File: config.mk
export PLATFORM = ihp-sg13g2
export DESIGN_NAME = clk_lock_sequencer
export DESIGN_NICKNAME = d
export VERILOG_FILES = /design/src/rtl/clk_lock_sequencer.sv
export SDC_FILE = /design/constraint.sdc
export NUM_CORES = 1
export LEC_CHECK = 0
export BUFFER_PORTS_ARGS = -buffer_cell sg13g2_buf_2
export CORE_ASPECT_RATIO = 1.25
export CORE_MARGIN = 20
export CORE_UTILIZATION = 50
export DETAILED_ROUTE_END_ITERATION = 8
export HOLD_SLACK_MARGIN = 0.05
export PLACE_DENSITY_LB_ADDON = 0.2
export SETUP_SLACK_MARGIN = 0.3
export SLEW_MARGIN = 25
export SYNTH_ARGS = -nofsm -noshare
export SYNTH_HDL_FRONTEND = slang
export SYNTH_SLANG_ARGS = --single-unit
File: constraint.sdc
create_clock -name clk_1 -period 1.4 [get_ports clk_1]
set_input_delay 0.07 -clock clk_1 [delete_from_list [all_inputs] [get_ports clk_1]]
set_output_delay 0.07 -clock clk_1 [all_outputs]
set_load 0.05 [all_outputs]
File: src/rtl/clk_lock_sequencer.sv
// clk_lock_sequencer: synchronises and qualifies the wizard lock, sequences sys_rst,
// counts lock losses in RUN and drives a heartbeat for the clk_1 domain.
module clk_lock_sequencer #(
    parameter int STABLE_CYCLES = 1024,
    parameter int HOLD_CYCLES   = 64,
    parameter int HB_DIV        = 25000000
) (
    input  logic       clk_1,
    input  logic       rst,
    input  logic       locked,
    input  logic       clr_loss,
    output logic       sys_rst,
    output logic       ready,
    output logic [7:0] loss_count,
    output logic       heartbeat,
    output logic       beat_pulse
);
    localparam int CMAX = (STABLE_CYCLES > HOLD_CYCLES) ? STABLE_CYCLES : HOLD_CYCLES;
    localparam int CW   = (CMAX > 1) ? $clog2(CMAX) : 1;
    localparam int HW   = (HB_DIV > 1) ? $clog2(HB_DIV) : 1;

    typedef enum logic [1:0] {WAIT_LOCK, STABLE, HOLD, RUN} state_t;

    state_t        state_q, state_d;
    logic [CW-1:0] cnt_q, cnt_d;
    logic [HW-1:0] hb_q, hb_d;
    logic [7:0]    loss_q, loss_d;
    logic          ff1_q, locked_s_q;
    logic          heartbeat_q, heartbeat_d;
    logic          beat_q, beat_d;
    logic          stay_run, hb_wrap, loss_ev;

    always_comb begin
        state_d = state_q;
        cnt_d   = '0;
        case (state_q)
            WAIT_LOCK: if (locked_s_q) state_d = STABLE;
            STABLE: begin
                if (!locked_s_q) state_d = WAIT_LOCK;
                else if (cnt_q == CW'(STABLE_CYCLES - 1)) state_d = HOLD;
                else cnt_d = cnt_q + CW'(1);
            end
            HOLD: begin
                if (!locked_s_q) state_d = WAIT_LOCK;
                else if (cnt_q == CW'(HOLD_CYCLES - 1)) state_d = RUN;
                else cnt_d = cnt_q + CW'(1);
            end
            RUN:       if (!locked_s_q) state_d = WAIT_LOCK;
            default:   state_d = WAIT_LOCK;
        endcase
        // Heartbeat only advances on edges that both start and end in RUN, so each entry restarts it low
        stay_run    = (state_q == RUN) && locked_s_q;
        hb_wrap     = (hb_q == HW'(HB_DIV - 1));
        hb_d        = (stay_run && !hb_wrap) ? hb_q + HW'(1) : '0;
        heartbeat_d = stay_run ? (heartbeat_q ^ hb_wrap) : 1'b0;
        beat_d      = stay_run && hb_wrap;
        loss_ev     = (state_q == RUN) && !locked_s_q;
        loss_d      = clr_loss ? {7'd0, loss_ev} :
                      (loss_ev && loss_q != 8'hff) ? loss_q + 8'd1 : loss_q;
    end

    always_ff @(posedge clk_1) begin
        if (rst) begin
            ff1_q       <= 1'b0;
            locked_s_q  <= 1'b0;
            state_q     <= WAIT_LOCK;
            cnt_q       <= '0;
            hb_q        <= '0;
            heartbeat_q <= 1'b0;
            beat_q      <= 1'b0;
            loss_q      <= '0;
        end else begin
            ff1_q       <= locked;
            locked_s_q  <= ff1_q;
            state_q     <= state_d;
            cnt_q       <= cnt_d;
            hb_q        <= hb_d;
            heartbeat_q <= heartbeat_d;
            beat_q      <= beat_d;
            loss_q      <= loss_d;
        end
    end

    assign sys_rst    = (state_q != RUN);
    assign ready      = (state_q == RUN);
    assign loss_count = loss_q;
    assign heartbeat  = heartbeat_q;
    assign beat_pulse = beat_q;
endmodule
# After elaboration in Yosys (flattened, before gate mapping)
# Cells that the tools add are included.
# totals
inputBits	4
output_inout_bits	12
elab_cells	54
regBits	49
# classes
n_addsub	3
n_reduce_logical	13
bitwise_logic	3
n_mux	14
eq_ne	12
# op_table
op	n
$mux 10	4
$add 25x1->25 const B	1
$eq 25x25->1 const B	1
$pmux 10 s2	1
$mux 2	6
$add 10x1->10 const B	1
$eq 10x10->1 const B	1
$eq 10x6->1 const B	1
$add 8x1->8 const B	1
$ne 8x8->1 const B	1
$pmux 2 s4	1
$ne 2x2->1 const B	3
$ne 3x3->1 const B	2
$reduce_or 2->1	3
$logic_and 1x1->1	5
$eq 2x2->1 const B	2
$reduce_and 4->1	1
$eq 2x1->1 const B	1
$logic_not 1->1	2
$logic_not 2->1	1
$mux 1	2
$not 1->1	2
$reduce_bool 2->1	1
$xor 1x1->1	1

# Logic depth before layout (Yosys ltp)
# Gate-level depths: netlist of the first run.
# depth
word_depth	5
mapped_depth	6

# Worst setup path after synthesis of the first run
# OpenSTA, ideal clock, no wires.
# synth_timing
kind	register -> register
startpoint	register state_q[0]
endpoint	register loss_q[3], in the netlist loss_count[3]
setup_slack_ns	0.061
t_required_ns	1.277
t_arrival_ns	1.216
path_buffers	0
stages_incl_launch_ff	7
synth_period_minus_slack_ns	1.339
path_cell_list	dfrbpq_1 and2_1 inv_1 nor2_1 nand4_1 mux2_1 nor2b_1
# synth_via
elab_chain_cells	3
# synth_lines
item	line_no	rtl
start: declaration	24	state_t state_q, state_d;
start signal: assignment	75	state_q <= state_d;
$eq 2x2->1	n/a	
named net ready	13	output logic ready,
$logic_and 1x1->1	57	loss_ev = (state_q == RUN) && !locked_s_q;
$logic_and 1x1->1	59	(loss_ev && loss_q != 8'hff) ? loss_q + 8'd1 : loss_q;
end signal: assignment	80	loss_q <= loss_d;
end: declaration	27	logic [7:0] loss_q, loss_d;
# The timed path passes the listed nets, and every way through them passes these cells.
# A chain may end at the register's enable or synchronous reset.

# Final worst setup path of the first run
# layout_timing
startpoint	register hb_q[7]
endpoint	register hb_q[22]
# layout_via
elab_chain_cells	5
elab_cells_between_ends	6
classes_between	add/sub (1); eq/ne (1); bitwise (1); reduce/logical (3)
# layout_lines
item	line_no	rtl
start: declaration	26	logic [HW-1:0] hb_q, hb_d;
start signal: assignment	68	hb_q <= '0;
start signal: assignment	77	hb_q <= hb_d;
parallel branches: the longest is 5 deep, another holds $add 25x1->25	n/a	
# Parallel ways; which one is timed is not known.

==> impl_metrics.csv, run 1 <==
group,metric,value,unit
worst_hold_path,min_to,"locked_s_q",
global_route,grt_max_degree,9,
worst_setup_path,required,1.52,ns
drt,metal4WireLength,302,microns
yosys,synth_top_area_share,55.9,%
floorplanning,io_pins,16,
yosys,synthTopCellsByArea,"dfrbpq_1, nor2_1, xor2_1",
global_route,grt_antenna_before_repair,0,
drt,wl_per_cell,18.9,microns
place,place_congestion,0.498,
power,p_total,2.48,mW
worst_setup_path,crit_path_end_kind,"flip-flop",
global_route,grt_pass1_vias,1745,
yosys,yosysWarnings,1,
cells_and_area,fillers,389,
yosys,syn_inst,235,
sta,worst_pin_slew,0.215,ns
yosys,synth.largest_area_cell,"dfrbpq_1",
sta,skew,0.00536,ns
power,p_per_area,459,nW/um^2
cells_and_area,antenna_cells,0,
place,dp_worst_setup_slack,0.124,ns
place,port-buffer-count,15,
worst_setup_path,reg2reg_from,"hb_q[7]",
sta,setup_viol,0,
worst_setup_path,arrival,1.24,ns
sta,rsz0062_at_grt,"true",
floorplanning,die_w,123,microns
drt,remaining_drc_errors,0,
clock_network,clock-sinks,49,
worst_setup_path,worst-setup-path-type,"flip-flop to flip-flop",
yosys,avgSynthCellArea,18.3,sq um
global_route,grt_util_all_layers,5.21,%
yosys,netlist_area,4290,sq um
worst_setup_path,rrSetupSlack,0.28,ns
worst_setup_path,critical_path.max_fanout,7,
drt,totalWireLength,6.50,mm
sta,drv_fanout,0,
worst_setup_path,timing.rr.end,"hb_q[22]",
worst_setup_path,setup.worst_path.start_class,"flip-flop",
clock_network,cts_buffer_depth,2,
yosys,ys_seq_area_share,55.9,%
drt,via_per_inst,5.35,
floorplanning,coreArea,8110,sq um
sta,timing.fmax,894,MHz
place,place_hpwl,4.50,mm
drt,wl_metal2,3.83,mm
global_route,grt_pass1_wl,10.1,mm
worst_hold_path,hp-start,"ff1_q",
drt,vias,1840,
floorplanning,die-area,17700,sq um
clock_network,cts_buffers,9,
sta,min_period,1.12,ns
yosys,ys_ff_latch,49,
floorplanning,fp.dieH,144,microns
sta,hold_violations,0,
drt,drt_pre_antenna_iters,4,
cells_and_area,drive_gt1_share,24.4,%
sta,whs,0.270,ns
sta,fin_tns_setup,0,ns
sta,post-route-period-util,79.9,%
power,peakVddDrop,5390,uV
flow_run,drv_cap,0,
sta,worst_slack,0.282,ns
clock_network,htree_levels,3,
sta,slew_headroom,91.4,%
cells_and_area,area_growth,25.9,%
yosys,yosysUniqueCellTypes,30,
sta,drv_slew,0,
global_route,overflow,0,
worst_setup_path,reg2regPathDepth,6,
floorplanning,rows,26,
cells_and_area,final_nets,343,
drt,drtAntennaViolNets,0,
status,outcome,"completed",
clock_network,worstSkewPairLatency,0.24,ns
drt,wl_metal3,2.36,mm
worst_hold_path,hp-class,"flip-flop to flip-flop",
worst_hold_path,whs_path_depth,1,
floorplanning,taps,0,
clock_network,cts-root-buf,"buf_4",
clock_network,cts_tree,"done",
clock_network,path_clk_slew,0.05,ns
drt,drt_iter0_drc,92,
floorplanning,initial_core_util,52.9,%
power,p_leak,194,nW
drt,top_layer_used,"Metal4",
per-stage QoR:
stage	instance area, sq um	util (%)	instances
after floorplan	4660	-	283
after global placement	4810	59.2	303
after detailed placement	4810	59.2	303
after CTS	5120	63.1	329
after global routing	5410	66.7	344
final	5410	66.7	344
flip-flops by register name, indices dropped and copies added (netlist names):
register	flops
hb_q	25
cnt_q	10
loss_count	8
state_q	2
beat_pulse	1
ff1_q	1
heartbeat	1
locked_s_q	1
power breakdown:
part           switching, mW  internal [mW]
logic                 0.0219         0.0102
clock network          0.306          0.252
registers            0.00150           1.89
total                  0.329           2.15
cell usage after synthesis:
cell,n
a221oi_1,2
tiehi,1
or2_2,2
nor3_1,6
and3_1,5
nand3_1,12
dfrbpq_1,49
or3_1,1
buf_8,2
and4_1,3
nand2b_2,1
nor2_2,2
nor4_2,1
xor2_1,21
and2_1,6
nand4_1,13
nor4_1,5
or2_1,2
a21oi_1,5
nand3b_1,1
nor2_1,45
nor2b_1,6
o21ai_1,1
inv_1,7
nand2_1,14
nand2b_1,4
mux2_1,1
buf_1,2
xnor2_1,14
or4_1,1
worst max-delay path by stage:
stage / slack, ns / cells past startpoint / from / to
5_1_grt: 0.20 / 6 / hb_q[7] / hb_q[19]
4_1_cts: 0.29 / 6 / hb_q[16] / heartbeat
2_1_floorplan: 0.28 / 5 / hb_q[0] / hb_q[22]
6_report: 0.28 / 6 / hb_q[7] / hb_q[22]
3_3_place_gp: 0.14 / 6 / hb_q[0] / hb_q[14]
3_5_place_dp: 0.12 / 6 / hb_q[1] / hb_q[14]
cells by family after synthesis:
family / after synthesis / synth area share, %
buffers and inverters: 11 / 2.32
and+or+nand+nor: 130 / 27.4
DFF: 49 / 55.9
AOI/OAI and AO/OA: 8 / 1.94
xor gates and xnor gates: 35 / 11.8
other: 1 / 0.169
muxes: 1 / 0.422
placed cells by master (no fill, tap or decap), types with 12 or more instances in the layout:
cell,synthesis,routed
buf_1,2,21
buf_2,0,20
dfrbpq_1,49,33
dfrbpq_2,0,16
inv_1,7,13
nand2_1,14,13
nand3_1,12,12
nand4_1,13,13
nor2_1,45,29
nor2_2,2,18
tiehi,1,49
xnor2_1,14,14
xor2_1,21,21
repair_timing:
| item | in CTS | in global routing |
|---|---|---|
| endpoints found under the hold margin | 3 | 0 |
| setup buffers | 7 | 15 |
| endpoints found under the setup margin | 22 | 30 |
| gates cloned | 0 | 0 |
| pin swaps | 7 | 25 |
| hold buffers | 3 | 0 |
| resized for setup | 14 | 34 |
critical path, cell delays in order, from the launching register on:
cell	delay [ns]
dfrbpq_2	0.21
nand4_1	0.16
nor4_2	0.18
buf_2	0.15
nand4_1	0.12
xor2_1	0.13
nor2_2	0.05
layer usage:
| metal | vias up | track usage (%) |
|---|---|---|
| Metal1 | 999 | - |
| Metal2 | 784 | 15.2 |
| Metal3 | 57 | 6.92 |
| Metal4 | 0 | 0 |
| Metal5 | - | 0 |
layout make-up:
cell class              count  area (sq um)  area share, %
flip-flops and latches     49          2430           44.9
multi-input cells         174          1920           35.5
repair buffers             49           492           9.09
tie cells                  49           356           6.57
clock buffers               9           131           2.42
inverters                   7          43.5          0.805
clock inverters             7          38.1          0.704
No activity file was read; power rests on OpenSTA's default activity.
==> run 2, diff against run 1 <==
Settings changed: ABC_AREA from default to 1.
Clock period 1.4 ns to 0.9 ns, I/O delays scaled along.
==> run 2 against run 1 <==
Effect of this change:
- the run now ends with setup timing unresolved
- maximum frequency shrank 27%
- clock power rose by 75%
- clock skew up 0.0076 ns
- synthesized cell count up 11%
- critical path depth rose by 10
- register-to-register slack worse by 0.92 ns
- critical path type unchanged
- utilization increased by 21 points
- area after synthesis down 4.4%
- worst setup slack worse by 0.92 ns
- critical endpoint is now cnt_q[9]
==> impl_metrics.csv, run 2 <==
group,metric,value,unit
sta,setup_viol,48,
clock_network,cts_tree,"done",
yosys,synthTopCellsByArea,"dfrbpq_1, nor2_1, nor3_1",
place,place_congestion,0.453,
yosys,yosysWarnings,1,
power,pwr-share-seq,73.1,%
place,port-buffer-count,15,
worst_setup_path,critical_path.max_fanout,2,
status,outcome,"finished, violations left",
sta,rsz0062_at_grt,"true",
global_route,grt_max_degree,9,
clock_network,htree_levels,3,
power,p_per_area,580,nW/um^2
sta,post-route-period-util,171,%
worst_setup_path,crit_path_end_kind,"flip-flop",
power,p_sw,0.656,mW
drt,via_per_inst,5.76,
cells_and_area,fillers,234,
floorplanning,taps,0,
power,peakVddDrop,5440,uV
sta,worst_pin_slew,0.290,ns
global_route,overflow,0,
sta,slew_headroom,88.4,%
power,clkPwrFrac,24.3,%
power,power.share.switching,16.3,%
place,dp_cells,423,
worst_setup_path,required,1.03,ns
clock_network,cts-root-buf,"buf_4",
global_route,grt_util_all_layers,8.02,%
cells_and_area,final_cell_mix,"buf_1, tiehi, dfrbpq_1",
clock_network,cts_buffers,9,
worst_hold_path,hp-class,"input pin to flip-flop",
drt,drt_iter0_drc,247,
yosys,synth_top_area_share,58.4,%
drt,totalWireLength,13.1,mm
flow_run,drv_cap,0,
place,dp_worst_setup_slack,-0.560,ns
drt,vias,2807,
yosys,netlist_area,4110,sq um
cells_and_area,final_nets,486,
yosys,ys_seq_area_share,58.4,%
sta,drv_slew,0,
clock_network,cts_buffer_depth,2,
yosys,syn_inst,262,
cells_and_area,mostFrequentLayoutCell,"buf_1",
cells_and_area,antenna_cells,0,
sta,worst_slack,-0.640,ns
drt,drt_pre_antenna_iters,4,
yosys,synthFlopType,"dfrbpq_1",
power,p_int,3.37,mW
sta,min_period,1.54,ns
cells_and_area,drive_gt1_share,35.9,%
worst_setup_path,worst-setup-path-type,"flip-flop to flip-flop",
global_route,grt_pass1_wl,14.8,mm
sta,drv_fanout,0,
cells_and_area,area_growth,68.9,%
yosys,ys_ff_latch,49,
drt,wl_per_cell,26.9,microns
yosys,synth.largest_area_cell,"dfrbpq_1",
yosys,avgSynthCellArea,15.7,sq um
sta,skew,0.0130,ns
clock_network,clock-sinks,49,
power,comb_power_share,2.6,%
power,p_leak,130,nW
sta,timing.fmax,649,MHz
global_route,grt_antenna_before_repair,0,
yosys,yosys-top-cells-count,"dfrbpq_1, nor2_1, inv_1, nor3_1, nand2_1",
floorplanning,io_pins,16,
clock_network,path_clk_slew,0.06,ns
status,violations,"setup timing",
yosys,yosysUniqueCellTypes,22,
worst_setup_path,arrival,1.67,ns
floorplanning,coreArea,7930,sq um
drt,drtAntennaViolNets,0,
cells_and_area,largest_register_ffs,25,
global_route,grt_pass1_vias,2339,
cells_and_area,top_register,"hb_q",
sta,hold_violations,0,
floorplanning,initial_core_util,51.8,%
worst_setup_path,setup.worst_path.start_class,"flip-flop",
cells_and_area,finalNonFillerCells,487,
floorplanning,rows,26,
floorplanning,fp.dieH,141,microns
floorplanning,die_w,121,microns
floorplanning,die-area,17100,sq um
clock_network,worstSkewPairLatency,0.25,ns
drt,remaining_drc_errors,0,
place,place_hpwl,5.08,mm
-- run 2: cell types whose count changed in the layout (fill, tap and decap cells not counted), moves of 15 or more --
cell,change
buf_1,+87
inv_1,+20
nor3_2,+26
nand2_2,+15
buf_8,+18
xor2_1,-21
-- run 2: path summary, 6_finish.rpt --
kind / startpoint / to / slack, ns / cells past startpoint
min: clr_loss / loss_count[0] / 0.1 / 4
max reg2reg: cnt_q[1] / cnt_q[9] / -0.64 / 16
max: cnt_q[1] / cnt_q[9] / -0.64 / 16
min reg2reg: ff1_q / locked_s_q / 0.29 / 1
-- run 2: metrics by stage --
step | util [%] | cell area (sq um) | total power [mW] | hold WS [ns] | TNS [ns]
finish | 87.6 | 6940 | 4.02 | 0.0989 | -18.71
floorplan | - | 4620 | 3.03 | 0.0978 | -11.66
CTS | 83.2 | 6600 | 3.93 | 0.0621 | -12.39
detailed placement | 69.6 | 5520 | 3.04 | 0.216 | -12.66
global route | 87.6 | 6940 | 4.11 | 0.0892 | -23.22
global placement | 69.6 | 5520 | 3.04 | 0.210 | -10.92
-- run 2: cell type report --
type | instances | area [sq um] | share of cell area (%)
multi-input combinational | 170 | 1890 | 27.2
timing repair buffer | 162 | 1840 | 26.5
clock buffer | 9 | 131 | 1.88
clock inverter | 7 | 38.1 | 0.549
inverter | 41 | 261 | 3.76
tie | 49 | 356 | 5.12
sequential | 49 | 2430 | 35.0
-- run 2: kinds of logic (layout without fill, tap and decap cells) --
logic type,count (synthesis),after routing,share of synthesized area (%)
simple gates,153,153,31.5
flops,49,49,58.4
buf+inv,42,219,5.65
compound gates,14,14,3.09
xor+xnor,2,2,0.707
other cells,1,49,0.177
mux,1,1,0.442
-- run 2: repair_timing --
action	in CTS	in global routing
pin swaps	26	13
hold buffers	3	0
hold endpoints to repair	4	0
gates resized for setup	101	41
setup endpoints to repair	59	59
setup buffers	31	14
-- run 2: layer usage --
layer	share of wire, %	wire length (microns)	track usage (%)
Metal4	13	1750	1.11
Metal5	0	0	0
Metal3	31	4070	8.78
Metal2	56	7290	24.2
-- run 2: worst max-delay path, cell delays in order, from the launching register on --
cell      delay (ns)
dfrbpq_2        0.21
nand2_2         0.07
nor2b_2         0.08
nand2_2         0.08
nor2b_2         0.10
nand2_2         0.10
nor2b_2         0.08
nand2_2         0.08
nor2b_2         0.11
nand2_2         0.08
buf_1           0.08
buf_1           0.08
buf_1           0.08
buf_1           0.06
buf_1           0.07
inv_2           0.03
nor3_2          0.03
-- run 2: power by group through the flow --
| stage | logic, mW | registers, mW | clock network, mW |
|---|---|---|---|
| floorplan | 0.0331 | 2.99 | 0 |
| global placement | 0.0529 | 2.99 | 0 |
| detailed placement | 0.0545 | 2.99 | 0 |
| CTS | 0.0799 | 2.95 | 0.901 |
| global route | 0.112 | 2.94 | 1.06 |
| finish | 0.105 | 2.94 | 0.977 |
==> run 3, diff against run 2 <==
Clock period 0.9 ns to 1.34 ns, I/O delays scaled along.
==> run 3 against run 2 <==
Effect of this change:
- the run still ends with setup timing unresolved
- first-iteration DRC count down 60%
- clock skew down 0.0099 ns
- clock power down 39%
- final cell count down 9.9%
- critical endpoint is now hb_q[9]
- largest power group unchanged
==> impl_metrics.csv, run 3 (synthesis results as in run 2) <==
group,metric,value,unit
power,clkPwrFrac,22.7,%
sta,drv_slew,0,
power,p_int,2.25,mW
sta,worst_slack,-0.218,ns
floorplanning,coreArea,7930,sq um
sta,skew,0.00306,ns
place,dp_cells,343,
cells_and_area,mostFrequentLayoutCell,"buf_1",
clock_network,cts_tree,"done",
drt,totalWireLength,7.92,mm
status,violations,"setup timing",
drt,remaining_drc_errors,0,
clock_network,htree_levels,3,
power,p_sw,0.367,mW
power,comb_power_share,1.7,%
sta,hold_violations,0,
flow_run,drv_cap,0,
cells_and_area,final_cell_mix,"buf_1, tiehi, dfrbpq_1",
place,place_hpwl,4.31,mm
cells_and_area,finalNonFillerCells,439,
worst_setup_path,critical_path.max_fanout,2,
global_route,overflow,0,
place,postPlaceCellArea,4830,sq um
clock_network,clock-sinks,49,
floorplanning,rows,26,
power,pwr-share-seq,75.6,%
worst_setup_path,cp_slowest_cell,"dfrbpq_2",
global_route,use_metal4,0,%
floorplanning,die-area,17100,sq um
sta,min_period,1.56,ns
sta,rsz0062_at_grt,"true",
cells_and_area,largest_register_ffs,25,
power,p_total,2.62,mW
worst_setup_path,path_cells,"nand3_1 -> nor3_2 -> nand4_1 -> buf_1 -> buf_1 -> buf_1 -> buf_2 -> buf_2 -> buf_2 -> buf_1 -> buf_1 -> buf_2 -> nor2_2 -> nor2_1 -> nor3_1",
clock_network,cts_buffers,9,
global_route,grtUsagemetal2,17.4,%
global_route,grt_antenna_before_repair,0,
clock_network,cts_buffer_depth,2,
clock_network,worstSkewPairLatency,0.23,ns
sta,slew_headroom,88.1,%
worst_setup_path,setup.worst_path.start_class,"flip-flop",
worst_setup_path,crit_path_end_kind,"flip-flop",
drt,via_per_inst,4.87,
power,power.share.switching,14.0,%
worst_setup_path,slowest_delay,0.19,ns
global_route,busiest_layer,"Metal2",
sta,whs,0.271,ns
sta,setup_viol,15,
floorplanning,initial_core_util,51.8,%
floorplanning,io_pins,16,
cells_and_area,fillers,317,
worst_setup_path,rrSetupSlack,-0.22,ns
cells_and_area,drive_gt1_share,35.1,%
worst_setup_path,required,1.43,ns
cells_and_area,area_growth,48.5,%
floorplanning,die_w,121,microns
place,port-buffer-count,15,
worst_setup_path,worst-setup-path-type,"flip-flop to flip-flop",
cells_and_area,antenna_cells,0,
worst_setup_path,cpMostUsedCell,"buf_1",
clock_network,cts-root-buf,"buf_4",
clock_network,path_clk_slew,0.05,ns
cells_and_area,multi_input_area,1870,sq um
global_route,grt_pass1_wl,11.3,mm
place,place_congestion,0.453,
drt,vias,2137,
global_route,grt_util_all_layers,5.90,%
global_route,grtUsagemetal3,7.43,%
worst_setup_path,arrival,1.65,ns
global_route,grt_max_degree,9,
drt,drt_pre_antenna_iters,4,
worst_hold_path,hp-class,"flip-flop to flip-flop",
sta,timing.fmax,642,MHz
floorplanning,taps,0,
power,p_per_area,430,nW/um^2
cells_and_area,finalInstanceArea,6100,sq um
drt,drt_iter0_drc,99,
sta,drv_fanout,0,
status,outcome,"finished, violations left",
drt,drtAntennaViolNets,0,
global_route,grt_pass1_vias,1957,
power,peakVddDrop,6830,uV
floorplanning,fp.dieH,141,microns
cells_and_area,top_register,"hb_q",
cells_and_area,seqCellArea,2420,sq um
power,p_leak,152,nW
drt,wl_per_cell,18.0,microns
sta,worst_pin_slew,0.298,ns
sta,post-route-period-util,116,%
cells_and_area,final_nets,438,
-- run 3: what timing repair did --
action                                  in CTS  in global routing
endpoints found under the setup margin      35                 45
gates resized for setup                     45                 56
pin swaps                                   30                 23
endpoints found under the hold margin        4                  0
hold buffers                                 3                  0
setup buffers                               52                 25
-- run 3: path summary, 6_finish.rpt --
check | startpoint | cells past startpoint | to
hold / removal | ff1_q | 1 | locked_s_q
hold reg to reg | ff1_q | 1 | locked_s_q
setup / recovery | hb_q[1] | 15 | hb_q[9]
setup reg to reg | hb_q[1] | 15 | hb_q[9]
-- run 3: cell type report --
class / count / share of cell area, %
flip-flops and latches: 49 / 39.7
multi-input cells: 170 / 30.6
repair buffers: 114 / 16.8
tie cells: 49 / 5.83
inverters: 41 / 4.28
clock buffers: 9 / 2.14
clock inverters: 7 / 0.625
-- run 3: layer usage --
| metal | routed length, microns | vias up |
|---|---|---|
| Metal2 | 5140 | 906 |
| Metal4 | 246 | 0 |
| Metal3 | 2530 | 45 |
| Metal5 | 0 | - |
| Metal1 | - | 1186 |
-- run 3: stage by stage --
step | setup slack [ns] | setup TNS [ns] | utilization (%)
5_1_grt | -0.304 | -4.41 | 77.0
2_1_floorplan | -0.141 | -0.840 | -
6_report | -0.218 | -1.86 | 77.0
3_5_place_dp | -0.152 | -0.932 | 61.0
4_1_cts | -0.108 | -0.691 | 71.2
3_3_place_gp | -0.0803 | -0.416 | 61.0
-- run 3: power by group through the flow --
| stage | clock network, mW | logic, mW | registers, mW |
|---|---|---|---|
| detailed placement | 0 | 0.0316 | 2.01 |
| CTS | 0.609 | 0.0398 | 1.98 |
| finish | 0.596 | 0.0442 | 1.98 |
| floorplan | 0 | 0.0219 | 2.01 |
| global placement | 0 | 0.0311 | 2.01 |
| global route | 0.669 | 0.0501 | 1.98 |
-- run 3: worst max-delay path: cells and delay by family (launching register included) --
family	cells	cell delay, ns
AND/OR/NAND/NOR	6	0.58
buffers and inverters	9	0.64
flip-flops	1	0.19
